<file path="src/rtl/uart_rx_fifo.sv">
// UART receiver with 16x majority-vote sampling, error pulses and a FWFT receive FIFO.
// Optional parity bit is enabled by defining UART_RX_PARITY_EN.
module uart_rx_fifo #(
    parameter int SYSCLK_FREQ = 50_000_000,
    parameter int BAUD_RATE   = 115200,
    parameter int OVERSAMPLE  = 16,
    parameter int DATA_BITS   = 8,
    parameter int STOP_BITS   = 1,
    parameter int FIFO_DEPTH  = 16,
    parameter int PARITY_ODD  = 0
) (
    input  logic                          clk,
    input  logic                          rst_n,
    input  logic                          uart_rx,
    output logic [DATA_BITS-1:0]          rd_data,
    output logic                          rd_valid,
    input  logic                          rd_ready,
    output logic [$clog2(FIFO_DEPTH):0]   fifo_count,
    output logic                          frame_err,
    output logic                          overrun_err,
    output logic                          parity_err
);

    localparam int AW = $clog2(FIFO_DEPTH);
    localparam int CW = $clog2(OVERSAMPLE);
    localparam logic [31:0]   INC       = 32'(OVERSAMPLE * BAUD_RATE);
    localparam logic [31:0]   FREQ      = 32'(SYSCLK_FREQ);
    localparam logic [CW-1:0] MID_IDX   = CW'(OVERSAMPLE / 2 + 1);
    localparam logic [CW-1:0] LAST_IDX  = CW'(OVERSAMPLE - 1);
    localparam logic [3:0]    LAST_BIT  = 4'(DATA_BITS - 1);
    localparam logic          LAST_STOP = 1'(STOP_BITS - 1);

    typedef enum logic [2:0] {IDLE, START, DATA, PARITY, STOP} state_t;

    state_t               state;
    logic                 sync1, rx_s, rx_prev;
    logic [31:0]          acc, sum;
    logic                 tick;
    logic [CW-1:0]        cnt;
    logic [1:0]           hist;
    logic                 maj, mid, start_edge;
    logic [3:0]           bit_idx;
    logic                 stop_idx, stop_bad, stop_fail;
    logic [DATA_BITS-1:0] shift;
    logic                 parity_ok, frame_done, push, pop, full;
    logic [AW-1:0]        wr_ptr, rd_ptr;
    logic [DATA_BITS-1:0] mem [FIFO_DEPTH];

    always_ff @(posedge clk or negedge rst_n) begin
        if (!rst_n) begin
            sync1   <= 1'b1;
            rx_s    <= 1'b1;
            rx_prev <= 1'b1;
        end else begin
            sync1   <= uart_rx;
            rx_s    <= sync1;
            rx_prev <= rx_s;
        end
    end

    assign start_edge = (state == IDLE) && rx_prev && !rx_s;
    assign sum        = acc + INC;

    // Fractional baud generator; restarting it on the start edge keeps sample phase locked to the frame.
    always_ff @(posedge clk or negedge rst_n) begin
        if (!rst_n) begin
            acc  <= '0;
            tick <= 1'b0;
        end else if (start_edge) begin
            acc  <= '0;
            tick <= 1'b0;
        end else if (sum >= FREQ) begin
            acc  <= sum - FREQ;
            tick <= 1'b1;
        end else begin
            acc  <= sum;
            tick <= 1'b0;
        end
    end

    always_ff @(posedge clk or negedge rst_n) begin
        if (!rst_n) begin
            cnt  <= '0;
            hist <= 2'b11;
        end else if (start_edge) begin
            cnt <= '0;
        end else if (tick) begin
            hist <= {hist[0], rx_s};
            cnt  <= (cnt == LAST_IDX) ? '0 : cnt + 1'b1;
        end
    end

    // hist holds the two earlier window samples; the live sample completes the vote.
    assign maj = (hist[1] & hist[0]) | (hist[1] & rx_s) | (hist[0] & rx_s);
    assign mid = tick && (cnt == MID_IDX);

    assign full       = (fifo_count == (AW + 1)'(FIFO_DEPTH));
    assign rd_valid   = (fifo_count != '0);
    assign pop        = rd_valid && rd_ready;
    assign frame_done = (state == STOP) && mid && (stop_idx == LAST_STOP);
    assign stop_fail  = stop_bad | ~maj;
    assign push       = frame_done && !stop_fail && parity_ok && (!full || pop);

`ifdef UART_RX_PARITY_EN
    logic par_bit;
    assign parity_ok = (((^shift) ^ par_bit) == (PARITY_ODD != 0));
`else
    assign parity_ok  = 1'b1;
    assign parity_err = 1'b0;
`endif

    always_ff @(posedge clk or negedge rst_n) begin
        if (!rst_n) begin
            state       <= IDLE;
            bit_idx     <= '0;
            stop_idx    <= 1'b0;
            stop_bad    <= 1'b0;
            shift       <= '0;
            frame_err   <= 1'b0;
            overrun_err <= 1'b0;
`ifdef UART_RX_PARITY_EN
            par_bit     <= 1'b0;
            parity_err  <= 1'b0;
`endif
        end else begin
            frame_err   <= frame_done && stop_fail;
            overrun_err <= frame_done && !stop_fail && parity_ok && full && !pop;
`ifdef UART_RX_PARITY_EN
            parity_err  <= frame_done && !stop_fail && !parity_ok;
`endif
            case (state)
                IDLE: begin
                    if (start_edge) state <= START;
                end
                START: begin
                    if (mid) begin
                        if (maj) begin
                            state <= IDLE;
                        end else begin
                            state    <= DATA;
                            bit_idx  <= '0;
                            stop_idx <= 1'b0;
                            stop_bad <= 1'b0;
                        end
                    end
                end
                DATA: begin
                    if (mid) begin
                        shift <= {maj, shift[DATA_BITS-1:1]};
                        if (bit_idx == LAST_BIT) begin
`ifdef UART_RX_PARITY_EN
                            state <= PARITY;
`else
                            state <= STOP;
`endif
                        end else begin
                            bit_idx <= bit_idx + 1'b1;
                        end
                    end
                end
`ifdef UART_RX_PARITY_EN
                PARITY: begin
                    if (mid) begin
                        par_bit <= maj;
                        state   <= STOP;
                    end
                end
`endif
                STOP: begin
                    if (mid) begin
                        if (stop_idx == LAST_STOP) begin
                            state <= IDLE;
                        end else begin
                            stop_idx <= 1'b1;
                            stop_bad <= stop_bad | ~maj;
                        end
                    end
                end
                default: state <= IDLE;
            endcase
        end
    end

    always_ff @(posedge clk) begin
        if (push) mem[wr_ptr] <= shift;
    end

    always_ff @(posedge clk or negedge rst_n) begin
        if (!rst_n) begin
            wr_ptr     <= '0;
            rd_ptr     <= '0;
            fifo_count <= '0;
        end else begin
            if (push) wr_ptr <= wr_ptr + 1'b1;
            if (pop)  rd_ptr <= rd_ptr + 1'b1;
            case ({push, pop})
                2'b10:   fifo_count <= fifo_count + 1'b1;
                2'b01:   fifo_count <= fifo_count - 1'b1;
                default: fifo_count <= fifo_count;
            endcase
        end
    end

    assign rd_data = mem[rd_ptr];

endmodule
</file>
<file path="config.mk">
export PLATFORM = ihp-sg13g2
export DESIGN_NAME = uart_rx_fifo
export DESIGN_NICKNAME = d
export VERILOG_FILES = /design/src/rtl/uart_rx_fifo.sv
export SDC_FILE = /design/constraint.sdc
export NUM_CORES = 1
export LEC_CHECK = 0
export BUFFER_PORTS_ARGS = -buffer_cell sg13g2_buf_2
export CORE_MARGIN = 17
export CORE_UTILIZATION = 45
export CTS_BUF_LIST = sg13g2_buf_8 sg13g2_buf_16
export CTS_CLUSTER_DIAMETER = 30
export CTS_CLUSTER_SIZE = 6
export DETAILED_ROUTE_END_ITERATION = 7
export GPL_TIMING_DRIVEN = 1
export PLACE_DENSITY_LB_ADDON = 0.12
export RECOVER_POWER = 50
export SETUP_SLACK_MARGIN = 0.02
export SLEW_MARGIN = 20
export SYNTH_ARGS = -nofsm -noshare
export SYNTH_HDL_FRONTEND = slang
export SYNTH_SLANG_ARGS = --single-unit
</file>
<file path="constraint.sdc">
create_clock -name clk -period 3.1 [get_ports clk]
set_input_delay 0.465 -clock clk [delete_from_list [all_inputs] [get_ports clk]]
set_output_delay 0.465 -clock clk [all_outputs]
set_load 0.01 [all_outputs]
</file>
<file path="ihp-sg13g2_excerpts/config.mk">
# Excerpt of ihp-sg13g2/config.mk
# The design's config.mk overrides what is set with ?=.
export DONT_USE_CELLS += \
sg13g2_lgcp_1 \
sg13g2_sighold \
sg13g2_slgcp_1 \
sg13g2_dfrbp_2
export CORE_MARGIN ?= 17.5
export PLACE_DENSITY ?= 0.65
export MIN_ROUTING_LAYER    ?= Metal2
export MAX_ROUTING_LAYER    ?= Metal5
</file>
<file path="ihp-sg13g2_excerpts/tech.lef">
# Excerpt of ihp-sg13g2/lef/sg13g2_tech.lef
LAYER Metal2
  TYPE ROUTING ;
  DIRECTION VERTICAL ;
  PITCH 0.48 ;
  WIDTH 0.20 ;
END Metal2
LAYER Metal3
  TYPE ROUTING ;
  DIRECTION HORIZONTAL ;
  PITCH 0.42 ;
  WIDTH 0.20 ;
END Metal3
LAYER Metal4
  TYPE ROUTING ;
  DIRECTION VERTICAL ;
  PITCH 0.48 ;
  WIDTH 0.20 ;
END Metal4
LAYER Metal5
  TYPE ROUTING ;
  DIRECTION HORIZONTAL ;
  PITCH 0.42 ;
  WIDTH 0.20 ;
END Metal5
# Excerpt of ihp-sg13g2/lef/sg13g2_stdcell.lef
SITE CoreSite
  CLASS CORE ;
  SIZE 0.48 BY 3.78 ;
END CoreSite
</file>
<file path="ihp-sg13g2_excerpts/setRC.tcl">
# Excerpt of ihp-sg13g2/setRC.tcl
# Resistance in kohm and capacitance in pF, per um of wire. Final timing uses extracted values instead.
set_layer_rc -layer Metal2 -resistance 2.53519E-03 -capacitance 1.69121E-04
set_layer_rc -layer Metal3 -resistance 1.54329E-03 -capacitance 1.82832E-04
set_layer_rc -layer Metal4 -resistance 6.31424E-04 -capacitance 1.66454E-04
set_layer_rc -layer Metal5 -resistance 6.84051E-04 -capacitance 8.57431E-05
set_wire_rc -signal -resistance 2.07259E-03 -capacitance 1.73072E-04
set_wire_rc -clock -resistance 2.48603E-03 -capacitance 1.44812E-04
</file>
<file path="ihp-sg13g2_excerpts/cells.lib">
/* Parts of the Liberty data used for synthesis and timing (excerpt, values as in the source).
   Cells: for some kinds of gate, the type with the most total area after synthesis (run 1). Some
   cells of the worst setup path after layout (run 1) are included. Some of that path's arcs have
   their delay table, with only the index points near the path's slews and loads. Of an arc's
   conditions, only those that set its delay on the path are kept. Further tables are examples, with
   their first few index points only. Other cells, attributes and tables are omitted. */
/* ihp-sg13g2/lib/sg13g2_stdcell_typ_1p20V_25C.lib */
library (sg13g2_stdcell_typ_1p20V_25C) {
  delay_model : table_lookup;
  capacitive_load_unit (1,pf);
  leakage_power_unit : "1pW";
  time_unit : "1ns";
  voltage_unit : "1V";
  nom_temperature : 25;
  nom_voltage : 1.2;
  operating_conditions (sg13g2_stdcell_typ_1p20V_25C) {
    process : 1;
    temperature : 25;
    voltage : 1.2;
  }
  power_lut_template (POWER_7x7ds1) {
    variable_1 : input_transition_time;
    variable_2 : total_output_net_capacitance;
  }
  lu_table_template (TIMING_DELAY_7x7ds1) {
    variable_1 : input_net_transition;
    variable_2 : total_output_net_capacitance;
  }
  power_lut_template (passive_POWER_7x1ds1) {
    variable_1 : input_transition_time;
  }
  cell (sg13g2_buf_1) {
    area : 7.2576;
    cell_leakage_power : 110.317;
    pin (X) {
      direction : "output";
      function : "A";
      timing () {
        related_pin : "A";
        timing_sense : positive_unate;
        timing_type : combinational;
        cell_rise (TIMING_DELAY_7x7ds1) {
          index_1 ("0.0966, 0.174, 0.3294");
          index_2 ("0.108, 0.18, 0.3");
          values ( \
            "0.385024, 0.585176, 0.91895", \
            "0.406452, 0.606907, 0.940268", \
            "0.437829, 0.63809, 0.971759" \
          );
        }
      }
    }
    pin (A) {
      direction : "input";
      capacitance : 0.00226339;
    }
  }
  cell (sg13g2_buf_2) {
    area : 9.072;
    pin (X) {
      direction : "output";
      function : "A";
      timing () {
        related_pin : "A";
        timing_sense : positive_unate;
        timing_type : combinational;
        cell_fall (TIMING_DELAY_7x7ds1) {
          index_1 ("0.0186, 0.0966, 0.174");
          index_2 ("0.001, 0.0468");
          values ( \
            "0.0610477, 0.122568", \
            "0.0973287, 0.160149", \
            "0.121182, 0.185907" \
          );
        }
      }
    }
    pin (A) {
      direction : "input";
      capacitance : 0.00261926;
    }
  }
  cell (sg13g2_dfrbpq_1) {
    area : 48.9888;
    cell_leakage_power : 510.516;
    pin (Q) {
      direction : "output";
      function : "IQ";
      timing () {
        related_pin : "CLK";
        timing_sense : non_unate;
        timing_type : rising_edge;
        cell_rise (TIMING_DELAY_7x7ds1) {
          index_1 ("0.0186, 0.0966");
          index_2 ("0.039, 0.0648, 0.108, 0.18");
          values ( \
            "0.264872, 0.336742, 0.456284, 0.655461", \
            "0.303134, 0.374646, 0.494267, 0.693571" \
          );
        }
      }
    }
    pin (CLK) {
      direction : "input";
      capacitance : 0.00276968;
      internal_power () {
        rise_power (passive_POWER_7x1ds1) {
          index_1 ("0.0186, 0.0966, 0.174");
          values ( \
            "0.0110468, 0.0106605, 0.0106869" \
          );
        }
      }
    }
    pin (D) {
      direction : "input";
      capacitance : 0.00141962;
    }
    pin (RESET_B) {
      direction : "input";
      capacitance : 0.00508666;
    }
    ff (IQ,IQN) {
      clear : "RESET_B'";
      clocked_on : "CLK";
      next_state : "D";
    }
  }
  cell (sg13g2_mux2_1) {
    area : 18.144;
    cell_leakage_power : 246.339;
    pin (X) {
      direction : "output";
      function : "(!S*A0)+(S*A1)";
      internal_power () {
        related_pin : "S";
        rise_power (POWER_7x7ds1) {
          index_1 ("0.0186, 0.0966, 0.174");
          index_2 ("0.001, 0.0234, 0.039");
          values ( \
            "0.00907677, 0.00945737, 0.00948487", \
            "0.00898543, 0.00934673, 0.00940513", \
            "0.00895423, 0.00924473, 0.00930633" \
          );
        }
      }
    }
    pin (A0) {
      direction : "input";
      capacitance : 0.00278055;
    }
    pin (A1) {
      direction : "input";
      capacitance : 0.00288461;
    }
    pin (S) {
      direction : "input";
      capacitance : 0.00505031;
    }
  }
  cell (sg13g2_mux4_1) {
    area : 38.1024;
    pin (X) {
      direction : "output";
      function : "(A0*(!S0*!S1))+(A1*(S0*!S1))+(A2*(!S0*S1))+(A3*(S0*S1))";
      timing () {
        related_pin : "A1";
        timing_sense : positive_unate;
        timing_type : combinational;
        cell_fall (TIMING_DELAY_7x7ds1) {
          index_1 ("0.0186, 0.0966, 0.174");
          index_2 ("0.001, 0.0234, 0.039");
          values ( \
            "0.161784, 0.241322, 0.280499", \
            "0.192336, 0.271941, 0.311543", \
            "0.216692, 0.296882, 0.336367" \
          );
        }
      }
      timing () {
        related_pin : "S0";
        timing_sense : negative_unate;
        timing_type : combinational;
        when : "(A2 * !A3 * S1)";
        cell_fall (TIMING_DELAY_7x7ds1) {
          index_1 ("0.3294, 0.6408");
          index_2 ("0.001, 0.0234, 0.039");
          values ( \
            "0.296848, 0.377372, 0.417106", \
            "0.352369, 0.433161, 0.472763" \
          );
        }
      }
    }
    pin (A0) {
      direction : "input";
      capacitance : 0.0027824;
    }
    pin (A1) {
      direction : "input";
      capacitance : 0.00275974;
    }
    pin (A2) {
      direction : "input";
      capacitance : 0.00278105;
    }
    pin (A3) {
      direction : "input";
      capacitance : 0.00284281;
    }
    pin (S0) {
      direction : "input";
      capacitance : 0.00824878;
    }
    pin (S1) {
      direction : "input";
      capacitance : 0.00501805;
    }
  }
}
</file>
# After elaboration in Yosys (flattened, before gate mapping)

Memories as Yosys holds them, arrays and structs flattened.
Cells that the tools add are included.

Register bits: 74
Bits in writable memories: 128
Word-level logic and storage cells: 113
Memories: 1

Memory list:

| name | words | bits a word | read ports | clocked after Yosys merged registers in | write ports | line | RTL |
|---|---|---|---|---|---|---|---|
| mem  | 16    | 8           | 1          | 0                                       | 1           | 47   | `logic [DATA_BITS-1:0] mem [FIFO_DEPTH];` |

Add/subtract/negate cells: 8
Order comparisons: 1
Equality and inequality tests: 18
Muxes and demuxes: 31
Bitwise gates (word level): 9
Reduce and logical (&&, ||, !) cells: 28

Operators by type and width:

| kind                   | count |
|---|---|
| $mux 32                | 2 |
| $add 32x21->32 const B | 1 |
| $ge 32x26->1 const B   | 1 |
| $sub 32x26->32 const B | 1 |
| $mux 4                 | 7 |
| $mux 3                 | 6 |
| $ne 2x2->1 const B     | 9 |
| $add 4x1->4 const B    | 4 |
| $pmux 3 s4             | 1 |
| $logic_and 1x1->1      | 11 |
| $mux 1                 | 10 |
| $pmux 5 s2             | 1 |
| $reduce_and 5->1       | 2 |
| $eq 4x4->1 const B     | 2 |
| $pmux 4 s2             | 1 |
| $reduce_bool 2->1      | 4 |
| $reduce_and 6->1       | 1 |
| $add 5x1->5 const B    | 1 |
| $eq 5x5->1 const B     | 1 |
| $reduce_bool 5->1      | 1 |
| $sub 5x1->5 const B    | 1 |
| $eq 4x3->1 const B     | 1 |
| $logic_not 1->1        | 4 |
| $pmux 1 s2             | 2 |
| 13 further kinds       | 20 |

# Depth between registers and ports, before layout

Gate-level depths: netlist (run 1).

Depth in word-level cells: 10
Mapped depth: 10
Depth with buffers taken out: 7

# Least setup slack after synthesis (run 1)

Ideal clock, no wire load.

Kind: reg-to-output
From: register rd_ptr[0]
To: output rd_data[0]
Data arrival time: 1.247 ns
Required time: 2.635 ns
Path slack: 1.388 ns
Cell stages (with the launch flop): 5
Buffers on the path: 2
Path through: dfrbpq_1 -> buf_1 -> buf_1 -> mux4_1 -> mux4_1

Cells in the longest elaborated chain, start to end: 1

RTL lines:

| what                   | line | RTL |
|---|---|---|
| from (decl)            | 46   | `logic [AW-1:0] wr_ptr, rd_ptr;` |
| from (signal assigned) | 195  | `if (pop) rd_ptr <= rd_ptr + 1'b1;` |
| $mem_v2 16x8           | n/a  |  |
| to (decl)              | 15   | `output logic [DATA_BITS-1:0] rd_data,` |

No other way between the ends.

# Final worst setup path (run 1)

From: register rd_ptr[0]
To: output rd_data[2]

The elaborated chain is that of the path after synthesis.

# Use of the excerpt's cells after synthesis (run 1)

Instances and area:

| library cell                  | count | area (sq um) |
|---|---|---|
| dfrbpq_1                      | 194   | 9503.8 |
| mux2_1                        | 149   | 2703.5 |
| mux4_1                        | 40    | 1524.1 |
| buf_1                         | 48    | 348.4 |
| buf_2                         | 14    | 127.0 |
| types not in the excerpt (35) | 304   | 2964.6 |
| all cells                     | 749   | 17171.3 |

# Cell delays on the worst setup path of the routed design (run 1)

Loads are pin plus wire capacitance. Wire resistance can move a delay away from a plain table lookup.

Kind: reg-to-output
Launch clock arrival: 0.3699 ns

Arcs:

| library cell | timing arc | edge in and out | wire delay to the input (ns) | slew at the input (ns) | fanout | output load (pF) | cell delay (ns) |
|---|---|---|---|---|---|---|---|
| dfrbpq_1     | CLK->Q     | rise->rise      | 0.0000                       | 0.0261                 | 8      | 0.0734           | 0.3633 |
| buf_1        | A->X       | rise->rise      | 0.0016                       | 0.3002                 | 8      | 0.1135           | 0.4451 |
| mux4_1       | S0->X      | rise->fall      | 0.0004                       | 0.4636                 | 1      | 0.0088           | 0.3490 |
| mux4_1       | A1->X      | fall->fall      | 0.0001                       | 0.0631                 | 1      | 0.0107           | 0.2136 |
| buf_2        | A->X       | fall->fall      | 0.0002                       | 0.0666                 | 1      | 0.0134           | 0.1002 |

Data arrival time: 1.8435 ns
Required time: 2.6350 ns
Path slack: 0.7915 ns

==> reports/qor.yml, run 1 <==
grt:
  gr-total-overflow: 0
  antenna_found_initial: 0
  grt_usage: 0.0708
  grt_pass1_wl_um: 43100
  grt_pass1_vias: 6225
  grt_start_max_net_pins: 17
floorplan:
  die_w_um: 229
  initial_core_util: 0.457
  die_h_um: 229
  taps: 0
  core_mm2: 0.0376
  core.rowCount: 51
  ios: 21
  die-area_mm2: 0.0526
clock_network:
  post_cts_resized: 0
  clk_pin_slew_ns: 0.03
  clkLatencyLatePin_ns: 0.37
  root_buffer: "buf_8"
  cts_tree: "built"
  holdBufCountCts: 0
  cts_max_path_buffers: 3
  cts.sinks: 194
  cts.htree.levels: 5
  cts_buffers: 49
  cts_setup_buffers: 0
power_and_ir_drop:
  vdd.ir_drop.worst_mv: 13.3
  p_leak_nw: 1260
  powerDensity_mw_per_mm2: 408
yosys:
  yosysWarnings: 1
  syn_area_mm2: 0.0172
  yosysSeqAreaShare: 0.553
  syn_inst: 749
  ys_seq_elements: 194
  synth_flop_cell: "dfrbpq_1"
  synth_cell_types: 40
  avgSynthCellArea_um2: 22.9
placed_design:
  io_buffers: 19
  dp_hpwl_um: 19600
  gp_congestion: 0.464
drt:
  metal2Wirelength_um: 14500
  post-route-drc-count: 0
  drtIter0Drc: 198
  vias: 5668
  via_per_inst: 6.15
  routed-wl-metal3_um: 12300
  first_pass_iters: 4
  drt.antenna.violating_nets: 0
  wl_metal4_um: 329
  drt_wl_total_um: 27100
  post_drt_wl_per_cell_um: 29.5
sta:
  setup_violations: 0
  hold_violations: 0
  period_share: 0.745
  tightest_slew_ns: 0.554
  rsz0062_at_grt: "no"
  max_freq_mhz: 433
  slew_viol_final: 0
  slew_headroom: 0.779
  final.setup.tns_ns: 0
  finClkSkew_ns: 0.00740
  drv_fanout: 1
  period_needed_ns: 2.31
worst_setup_path:
  cp_cell_sequence: "buf_1, mux4_1, mux4_1, buf_2"
  worst-path-max-fanout: 8
  r2r_cells: 8
  critPathSlowestCell: "buf_1"
  startpoint: "rd_ptr[0]$_DFFE_PN0P_"
  critPathMostFrequentCell: "mux4_1"
  critical_path_class: "flop to output port"
  cp.required_ns: 2.63
  slowest_delay_ns: 0.45
  startpoint_type: "flop"
  cp.arrival_ns: 1.84
  r2r-start: "acc[17]$_DFF_PN0_"
  cp-end-kind: "output port"
  r2r_setup_slack_ns: 0.95
  timing.rr.end: "acc[20]$_DFF_PN0_"
hold_path:
  hold_start: "sync1$_DFF_PN1_"
  worstHoldPathCells: 0
  holdPathEnd: "rx_s$_DFF_PN1_"
  hold_path.class: "flop to flop"
layout:
  insertedDiodeCount: 0
  area_delta_synth_final_pct: 13.2
  layout_common_cells: "194 x dfrbpq_1, 149 x mux2_1, 128 x tiehi"
  nets: 925
  drive_above_1_share: 0.0727
  final_core_util: 0.517
  final_common_cell: "dfrbpq_1"
run_status:
  status: "finished with violations"
  violations: "max-fanout violations"
flow_run:
  max-cap-violations: 0
state kept, by name, summed over array words and instances (netlist names):
register	cells
wr_ptr	4
cnt	4
acc	25
rx_prev	1
sync1	1
mem	128
rx_s	1
fifo_count	5
overrun_err	1
tick	1
shift	8
rd_ptr	4
frame_err	1
stop_bad	1
hist	2
state	3
bit_idx	4
report_power, final:
| part | total (mW) | switching [mW] | internal [mW] |
|---|---|---|---|
| sequential | 4.01 | 0.220 | 3.79 |
| clock | 2.29 | 0.754 | 1.53 |
| combinational | 1.63 | 0.663 | 0.971 |
| total | 7.93 | 1.64 | 6.29 |
cells in the mapped netlist, types with 6 or more instances:
master    count  share of area
dfrbpq_1    194           0.55
mux2_1      149           0.16
buf_1        48          0.020
nor2_1       44          0.019
nand2_1      42          0.018
mux4_1       40          0.089
o21ai_1      22          0.012
a21oi_1      20          0.011
inv_1        20         0.0063
and2_1       19          0.010
nand3_1      16         0.0085
buf_2        14         0.0074
xnor2_1      14          0.012
nand2b_1     11         0.0058
nor2b_1      11         0.0058
xor2_1       11         0.0093
a21o_1        8         0.0059
nor3_1        8         0.0042
and4_1        6         0.0051
buf_4         6         0.0051
routing by layer:
layer	up-vias	share of wire	GRT usage
Metal5	-	0	0
Metal4	0	0.012	0.000166
Metal3	53	0.45	0.117
Metal2	2580	0.53	0.172
Metal1	3035	-	-
per-stage QoR:
step	instance area (um^2)	instances	power (mW)	setup slack, ns	hold slack (ns)
CTS	19500	921	7.99	0.747	0.183
global route	19400	921	8.26	0.646	0.171
finish	19400	921	7.93	0.791	0.195
global placement	17900	870	5.65	1.08	0.189
floorplan	18100	876	5.45	1.39	0.184
detailed placement	17900	870	5.68	0.976	0.191
worst max-delay path, delay by kind of cell, from the launching register on:
kind                   cells  cell delay, ns
flip-flops                 1            0.36
multiplexers               2            0.56
buffers and inverters      2            0.55
worst max-delay path by stage:
stage	endpoint	slack [ns]	cells after the start
after CTS	rd_data[6]	0.75	4
after floorplan	rd_data[0]	1.39	4
after detailed placement	acc[23]$_DFF_PN0_	0.98	8
final	rd_data[2]	0.79	4
after global placement	acc[16]$_DFF_PN0_	1.08	8
after global routing	rd_data[6]	0.65	4
final cells by class:
class | count | area [um^2]
clock buffers | 49 | 1500
clock inverters | 2 | 10.9
fillers | 1970 | 18100
inverters | 20 | 109
multi-input cells | 461 | 6870
flip-flops and latches | 194 | 9500
tie cells | 129 | 936
repair buffers | 66 | 497
cell families (layout without fill, tap and decap cells):
kind of cell,count (synthesis),count (layout),synth area share
AO/OA/AOI/OAI,58,58,0.0340
XOR/XNOR,25,25,0.0211
buffers and inverters,92,137,0.0446
flip-flops,194,194,0.553
multiplexers,190,190,0.247
other,2,129,0.000845
AND/OR/NAND/NOR,188,188,0.0986
No activity file was read; power rests on OpenSTA's default activity.
==> run 2, diff against run 1 <==
==> constraint.sdc (replaced) <==
create_clock -name clk -period 1.9 [get_ports clk]
set_input_delay 0.285 -clock clk [delete_from_list [all_inputs] [get_ports clk]]
set_output_delay 0.285 -clock clk [all_outputs]
set_load 0.01 [all_outputs]
==> run 2 against run 1 <==
Net effect:
- the run still ends with max-fanout violations unresolved
- first-iteration DRC count rose by 53%
- register-to-register slack got worse by 0.81 ns
- sequential share of layout area fell by 0.98 points
- utilization rose by 1.1 points
- critical endpoint is now mem[8][6]$_DFFE_PP_
- largest cell class unchanged
==> reports/qor.yml, run 2 (synthesis gave the netlist of run 1 again) <==
run_status:
  status: "finished with violations"
  violations: "max-fanout violations"
sta:
  slew_headroom: 0.851  # +0.0717
  fin_ws_ns: 0.142  # -0.650 ns
  hold_ws_ns: 0.183  # -0.0124 ns
  hold_violations: 0  # unchanged
  drv_fanout: 1  # unchanged
  period_needed_ns: 1.76
  tightest_slew_ns: 0.374  # -0.180 ns
  final.setup.tns_ns: 0  # unchanged
  rsz0062_at_grt: "no"
  setup_violations: 0  # unchanged
  max_freq_mhz: 569
  slew_viol_final: 0  # unchanged
  finClkSkew_ns: 0.0282  # +0.0208 ns
  period_share: 0.926
drt:
  vias: 5821  # +2.7%
  post-route-drc-count: 0  # unchanged
  drt.antenna.violating_nets: 0  # unchanged
  via_per_inst: 6.13  # -0.33%
  drtIter0Drc: 302  # +53%
  first_pass_iters: 4  # unchanged
  drt_wl_total_um: 27300  # +0.53%
  post_drt_wl_per_cell_um: 28.7  # -2.4%
worst_setup_path:
  worst-path-max-fanout: 8  # unchanged
  cp-end-kind: "flop"
  critPathSlowestCell: "nor4_2"
  cp.required_ns: 2.16  # -0.47 ns
  startpoint_type: "flop"
  slowest_delay_ns: 0.26  # -0.19 ns
  cp_cell_sequence: "o21ai_1, nand3b_1, nor4_2, nor2b_1, nor2b_1, and2_1, buf_2, mux2_1"
  r2r_setup_slack_ns: 0.14  # -0.81 ns
  critPathMostFrequentCell: "nor2b_1"
  cp.arrival_ns: 2.02  # +0.18 ns
  critical_path_class: "flop to flop"
power_and_ir_drop:
  pwr-share-comb: 0.214  # +0.008
  swShare: 0.208  # +0.00187
  internal_power_mw: 10.4  # +65%
  vdd.ir_drop.worst_mv: 10.4  # -22%
  power.total_mw: 13.1  # +65%
  p_seq_frac: 0.501  # -0.004
  powerDensity_mw_per_mm2: 661  # +62%
  p_leak_nw: 1240  # -2.0%
  power.share.clock: 0.285  # -0.004
  switchingPower_mw: 2.73  # +67%
clock_network:
  cts_tree: "built"
  cts_max_path_buffers: 3  # unchanged
  root_buffer: "buf_8"
  cts.sinks: 194  # unchanged
  cts.htree.levels: 5  # unchanged
  clkLatencyLatePin_ns: 0.39  # +0.02 ns
  clk_pin_slew_ns: 0.03  # about the same
  cts_buffers: 49  # unchanged
placed_design:
  dp_hpwl_um: 20300  # +3.4%
  place_area_mm2: 0.0183  # +1.9%
  io_buffers: 19  # unchanged
  post-place-ws_ns: 0.111  # -0.865 ns
  gp_congestion: 0.464  # -0.19%
  placedCellCount: 895  # +2.9%
floorplan:
  core.rowCount: 51  # unchanged
  die-area_mm2: 0.0526  # unchanged
  die_w_um: 229  # unchanged
  ios: 21  # unchanged
  taps: 0  # unchanged
  die_h_um: 229  # unchanged
  core_mm2: 0.0376  # unchanged
  initial_core_util: 0.457  # unchanged
layout:
  instances_no_fill: 949  # +3.0%
  layout_common_cells: "193 x dfrbpq_1, 149 x mux2_1, 128 x tiehi"
  final_cell_area_mm2: 0.0198  # +2.1%
  final_core_util: 0.528  # +0.0106
  largest_register_ffs: 128  # unchanged
  top_register: "mem"
  fillers: 1987  # +0.86%
  drive_above_1_share: 0.0948  # +0.0221
  nets: 953  # +3.0%
  final_common_cell: "dfrbpq_1"
  reg_top3: "mem x128, acc x25, shift x8"
  area_delta_synth_final_pct: 15.5
  insertedDiodeCount: 0  # unchanged
hold_path:
  hold_path.class: "input pin to flop"
grt:
  use_metal4: 0  # -0.000166
  antenna_found_initial: 0  # unchanged
  gr-total-overflow: 0  # unchanged
  use_metal3: 0.115  # -0.00158
  grt_start_max_net_pins: 17  # unchanged
  top_usage_layer: "Metal2"
  grt_pass1_vias: 6391  # +2.7%
  use_metal2: 0.177  # +0.00498
  grt_pass1_wl_um: 43600  # +1.3%
  grt_usage: 0.0714  # +0.000626
flow_run:
  max-cap-violations: 0  # unchanged
## run 2: repair_timing
action | in CTS | in global routing
pin swaps | 0 | 2
endpoints found under the setup margin | 7 | 33
hold endpoints to repair | 1 | 0
hold buffers | 1 | 0
gates cloned | 0 | 0
setup buffers | 0 | 2
resized for setup | 1 | 3
## run 2: area by class of cell
class	instances	area (um^2)	share of cell area
multi-input cells	461	6890	0.348
repair buffers	94	871	0.0439
clock buffers	49	1500	0.0758
flip-flops and latches	194	9510	0.479
inverters	20	109	0.00549
clock inverters	2	10.9	0.000549
tie cells	129	936	0.0472
## run 2: final timing paths
check,end,depth (start not counted),startpoint
max in group asynchronous,shift[6]$_DFFE_PN0P_,3,rst_n
hold reg to reg,rx_s$_DFF_PN1_,0,sync1$_DFF_PN1_
hold / removal,rd_ptr[0]$_DFFE_PN0P_,3,rd_ready
setup / recovery,mem[8][6]$_DFFE_PP_,8,hist[0]$_DFFE_PN1P_
setup reg to reg,mem[8][6]$_DFFE_PP_,8,hist[0]$_DFFE_PN1P_
min in group asynchronous,hist[1]$_DFFE_PN1P_,1,rst_n
## run 2: per-layer routing
| layer | routed length, um | up-vias | share of wire |
|---|---|---|---|
| Metal4 | 363 | 0 | 0.013 |
| Metal5 | 0 | - | 0 |
| Metal3 | 12200 | 55 | 0.45 |
| Metal1 | - | 3084 | - |
| Metal2 | 14700 | 2682 | 0.54 |
## run 2: critical path, delay by kind of cell (launching register included)
kind | cells | cell delay (ns)
compound gates | 1 | 0.14
mux | 1 | 0.20
buf+inv | 1 | 0.18
flops | 1 | 0.20
simple gates | 5 | 0.92
## run 2: power by group through the flow
stage	sequential (mW)	combinational, mW	clock (mW)
after floorplan	6.39	2.50	0
after global placement	6.59	2.75	0
after detailed placement	6.62	2.80	0
after CTS	6.57	2.81	3.78
after global routing	6.62	3.03	3.95
final	6.57	2.80	3.74
==> run 3, diff against run 2 <==
--- a/config.mk
+++ b/config.mk
@@ -5,13 +5,14 @@
 export SDC_FILE = /design/constraint.sdc
 export NUM_CORES = 1
 export LEC_CHECK = 0
-export BUFFER_PORTS_ARGS = -buffer_cell sg13g2_buf_2
+export CORE_ASPECT_RATIO = 1.2
 export CORE_MARGIN = 17
 export CORE_UTILIZATION = 45
 export CTS_BUF_LIST = sg13g2_buf_8 sg13g2_buf_16
 export CTS_CLUSTER_DIAMETER = 30
 export CTS_CLUSTER_SIZE = 6
 export DETAILED_ROUTE_END_ITERATION = 7
+export DONT_BUFFER_PORTS = 1
 export GPL_TIMING_DRIVEN = 1
 export PLACE_DENSITY_LB_ADDON = 0.12
 export RECOVER_POWER = 50
==> run 3 against run 2 <==
Net effect:
- the run still ends with max-fanout violations unresolved
- clock skew fell by 0.023 ns
- non-clock buffer count down 32
- count of clock-buffer cells in the layout unchanged
- global-route usage hardly changed
- power shrank 0.84%
- sequential share of layout area is 0.70 points higher
- fmax fell by 1.4%
- first-iteration DRC count fell by 16%
- largest power group unchanged
==> reports/qor.yml, run 3 (synthesis gave the netlist of run 1 again) <==
sta:
  max_freq_mhz: 561  # -1.4%
  tightest_slew_ns: 0.485  # +0.110 ns
  hold_violations: 0  # unchanged
  drv_fanout: 2  # +1
  period_needed_ns: 1.78  # +0.0241 ns
  rsz0062_at_grt: "no"
  final.setup.tns_ns: 0  # unchanged
  setup_violations: 0  # unchanged
  slew_headroom: 0.807  # -0.0440
  finClkSkew_ns: 0.00565  # -0.0225 ns
  slew_viol_final: 0  # unchanged
  period_share: 0.938  # +0.0127
drt:
  post-route-drc-count: 0  # unchanged
  first_pass_iters: 4  # unchanged
  vias: 5706  # -2.0%
  drt_wl_total_um: 27300  # +0.25%
  drt.antenna.violating_nets: 0  # unchanged
  drtIter0Drc: 255  # -16%
  post_drt_wl_per_cell_um: 29.8  # +3.7%
  via_per_inst: 6.22  # +1.4%
worst_setup_path:
  cp.required_ns: 2.15  # about the same
  startpoint_type: "flop"
  crit_family: "simple AND/OR/NAND/NOR gates"
  r2r-start: "acc[15]$_DFF_PN0_"
  startpoint: "acc[15]$_DFF_PN0_"
  r2r_setup_slack_ns: 0.12  # -0.02 ns
  cp_num_buf_inv: 2  # +1
  cp_cell_sequence: "and4_1, a21o_2, nand2_1, mux2_1, nand4_1, buf_2, buf_1, a22oi_1, mux2_1"
  worst-path-max-fanout: 8  # unchanged
  critPathMostFrequentCell: "mux2_1"
  critPathSlowestCell: "dfrbpq_1"
  slowest_delay_ns: 0.26  # about the same
  critical_path_class: "flop to flop"
  cp-end-kind: "flop"
  cp.arrival_ns: 2.04  # +0.02 ns
floorplan:
  die_h_um: 248  # +8.1%
  initial_core_util: 0.457  # about the same
  die_w_um: 212  # -7.4%
  ios: 21  # unchanged
  core.rowCount: 56  # +9.8%
  taps: 0  # unchanged
  die-area_mm2: 0.0527  # +0.11%
  core_mm2: 0.0376  # about the same
grt:
  use_metal4: 0.000333  # +0.000333
  antenna_found_initial: 0  # unchanged
  use_metal2: 0.187  # +0.0107
  use_metal3: 0.106  # -0.00933
  gr-total-overflow: 0  # unchanged
  top_usage_layer: "Metal2"
  grt_start_max_net_pins: 67  # +50
  grt_usage: 0.0712  # -0.000211
  grt_pass1_vias: 6262  # -2.0%
  grt_pass1_wl_um: 43300  # -0.81%
clock_network:
  clk_pin_slew_ns: 0.03  # about the same
  cts_max_path_buffers: 3  # unchanged
  cts.htree.levels: 5  # unchanged
  cts_tree: "built"
  root_buffer: "buf_8"
  cts.sinks: 194  # unchanged
  cts_buffers: 49  # unchanged
  clkLatencyLatePin_ns: 0.38  # about the same
layout:
  insertedDiodeCount: 0  # unchanged
  nets: 921  # -3.4%
  drive_above_1_share: 0.0872  # -0.00760
  instances_no_fill: 917  # -3.4%
  reg_top3: "mem x128, acc x25, shift x8"
  fillers: 2013  # +1.3%
  final_common_cell: "dfrbpq_1"
  area_delta_synth_final_pct: 13.8
  largest_register_ffs: 128  # unchanged
  layout_common_cells: "193 x dfrbpq_1, 149 x mux2_1, 128 x tiehi"
  top_register: "mem"
power_and_ir_drop:
  vdd.ir_drop.worst_mv: 7.89  # -24%
  powerDensity_mw_per_mm2: 665  # +0.62%
  p_leak_nw: 1250  # +0.91%
placed_design:
  io_buffers: 0  # -19
  dp_hpwl_um: 20100  # -1.0%
  gp_congestion: 0.446  # -3.8%
  placedCellCount: 863  # -3.6%
flow_run:
  max-cap-violations: 0  # unchanged
run_status:
  status: "finished with violations"
  violations: "max-fanout violations"
hold_path:
  hold_path.class: "input pin to async pin"
==> run 3: cell count changes in the layout (fill, tap and decap cells not counted), sizes merged <==
cell / previous run / this run
dlygate4sd3: 1 / 2
buf: 142 / 109
==> run 3: layer usage <==
layer | up-vias | routed length [um]
Metal5 | - | 0
Metal4 | 0 | 264
Metal3 | 59 | 11300
Metal2 | 2616 | 15800
Metal1 | 3031 | -
==> run 3: worst register-to-register path, stage by stage (launching register included) <==
cell and delay [ns]:
dfrbpq_1 0.26, and4_1 0.20, a21o_2 0.15, nand2_1 0.14, mux2_1 0.21, nand4_1 0.14
buf_2 0.12, buf_1 0.13, a22oi_1 0.14, mux2_1 0.19
==> run 3: worst paths after layout <==
kind / endpoint / cells past startpoint
max: acc[23]$_DFF_PN0_ / 9
min reg2reg: rx_s$_DFF_PN1_ / 0
min in group clk: rd_ptr[0]$_DFFE_PN0P_ / 2
max reg2reg: acc[23]$_DFF_PN0_ / 9
min: bit_idx[2]$_DFFE_PN0P_ / 0
max in group asynchronous: rd_ptr[0]$_DFFE_PN0P_ / 1
==> run 3: power breakdown <==
group	internal (mW)	total, mW	switching, mW
clock	2.50	3.72	1.22
combinational	1.65	2.69	1.04
sequential	6.18	6.60	0.416
==> run 3: final cells by class <==
class | count | area (um^2) | share of cell area
inverter | 20 | 109 | 0.00557
tie | 129 | 936 | 0.0479
multi-input combinational | 461 | 6900 | 0.353
clock inverter | 2 | 10.9 | 0.000557
sequential | 194 | 9510 | 0.486
timing repair buffer | 62 | 581 | 0.0297
clock buffer | 49 | 1500 | 0.0770
==> run 3: metrics by stage <==
step | setup slack (ns) | area, um^2 | util | total power [mW] | hold WS (ns)
finish | 0.117 | 19500 | 0.520 | 13.0 | 0.0162
global route | 0.00565 | 19500 | 0.520 | 13.5 | 0.0162
CTS | 0.0360 | 19500 | 0.519 | 13.1 | 0.0191
detailed placement | 0.111 | 18000 | 0.478 | 9.32 | 0.186
global placement | 0.142 | 18000 | 0.478 | 9.24 | 0.186
floorplan | 0.231 | 18100 | - | 8.89 | 0.184
==> run 3: what timing repair did <==
item	in CTS	in global routing
hold buffers	1	1
resized for setup	0	7
hold endpoints to repair	1	17
setup endpoints to repair	0	47
setup buffers	0	1
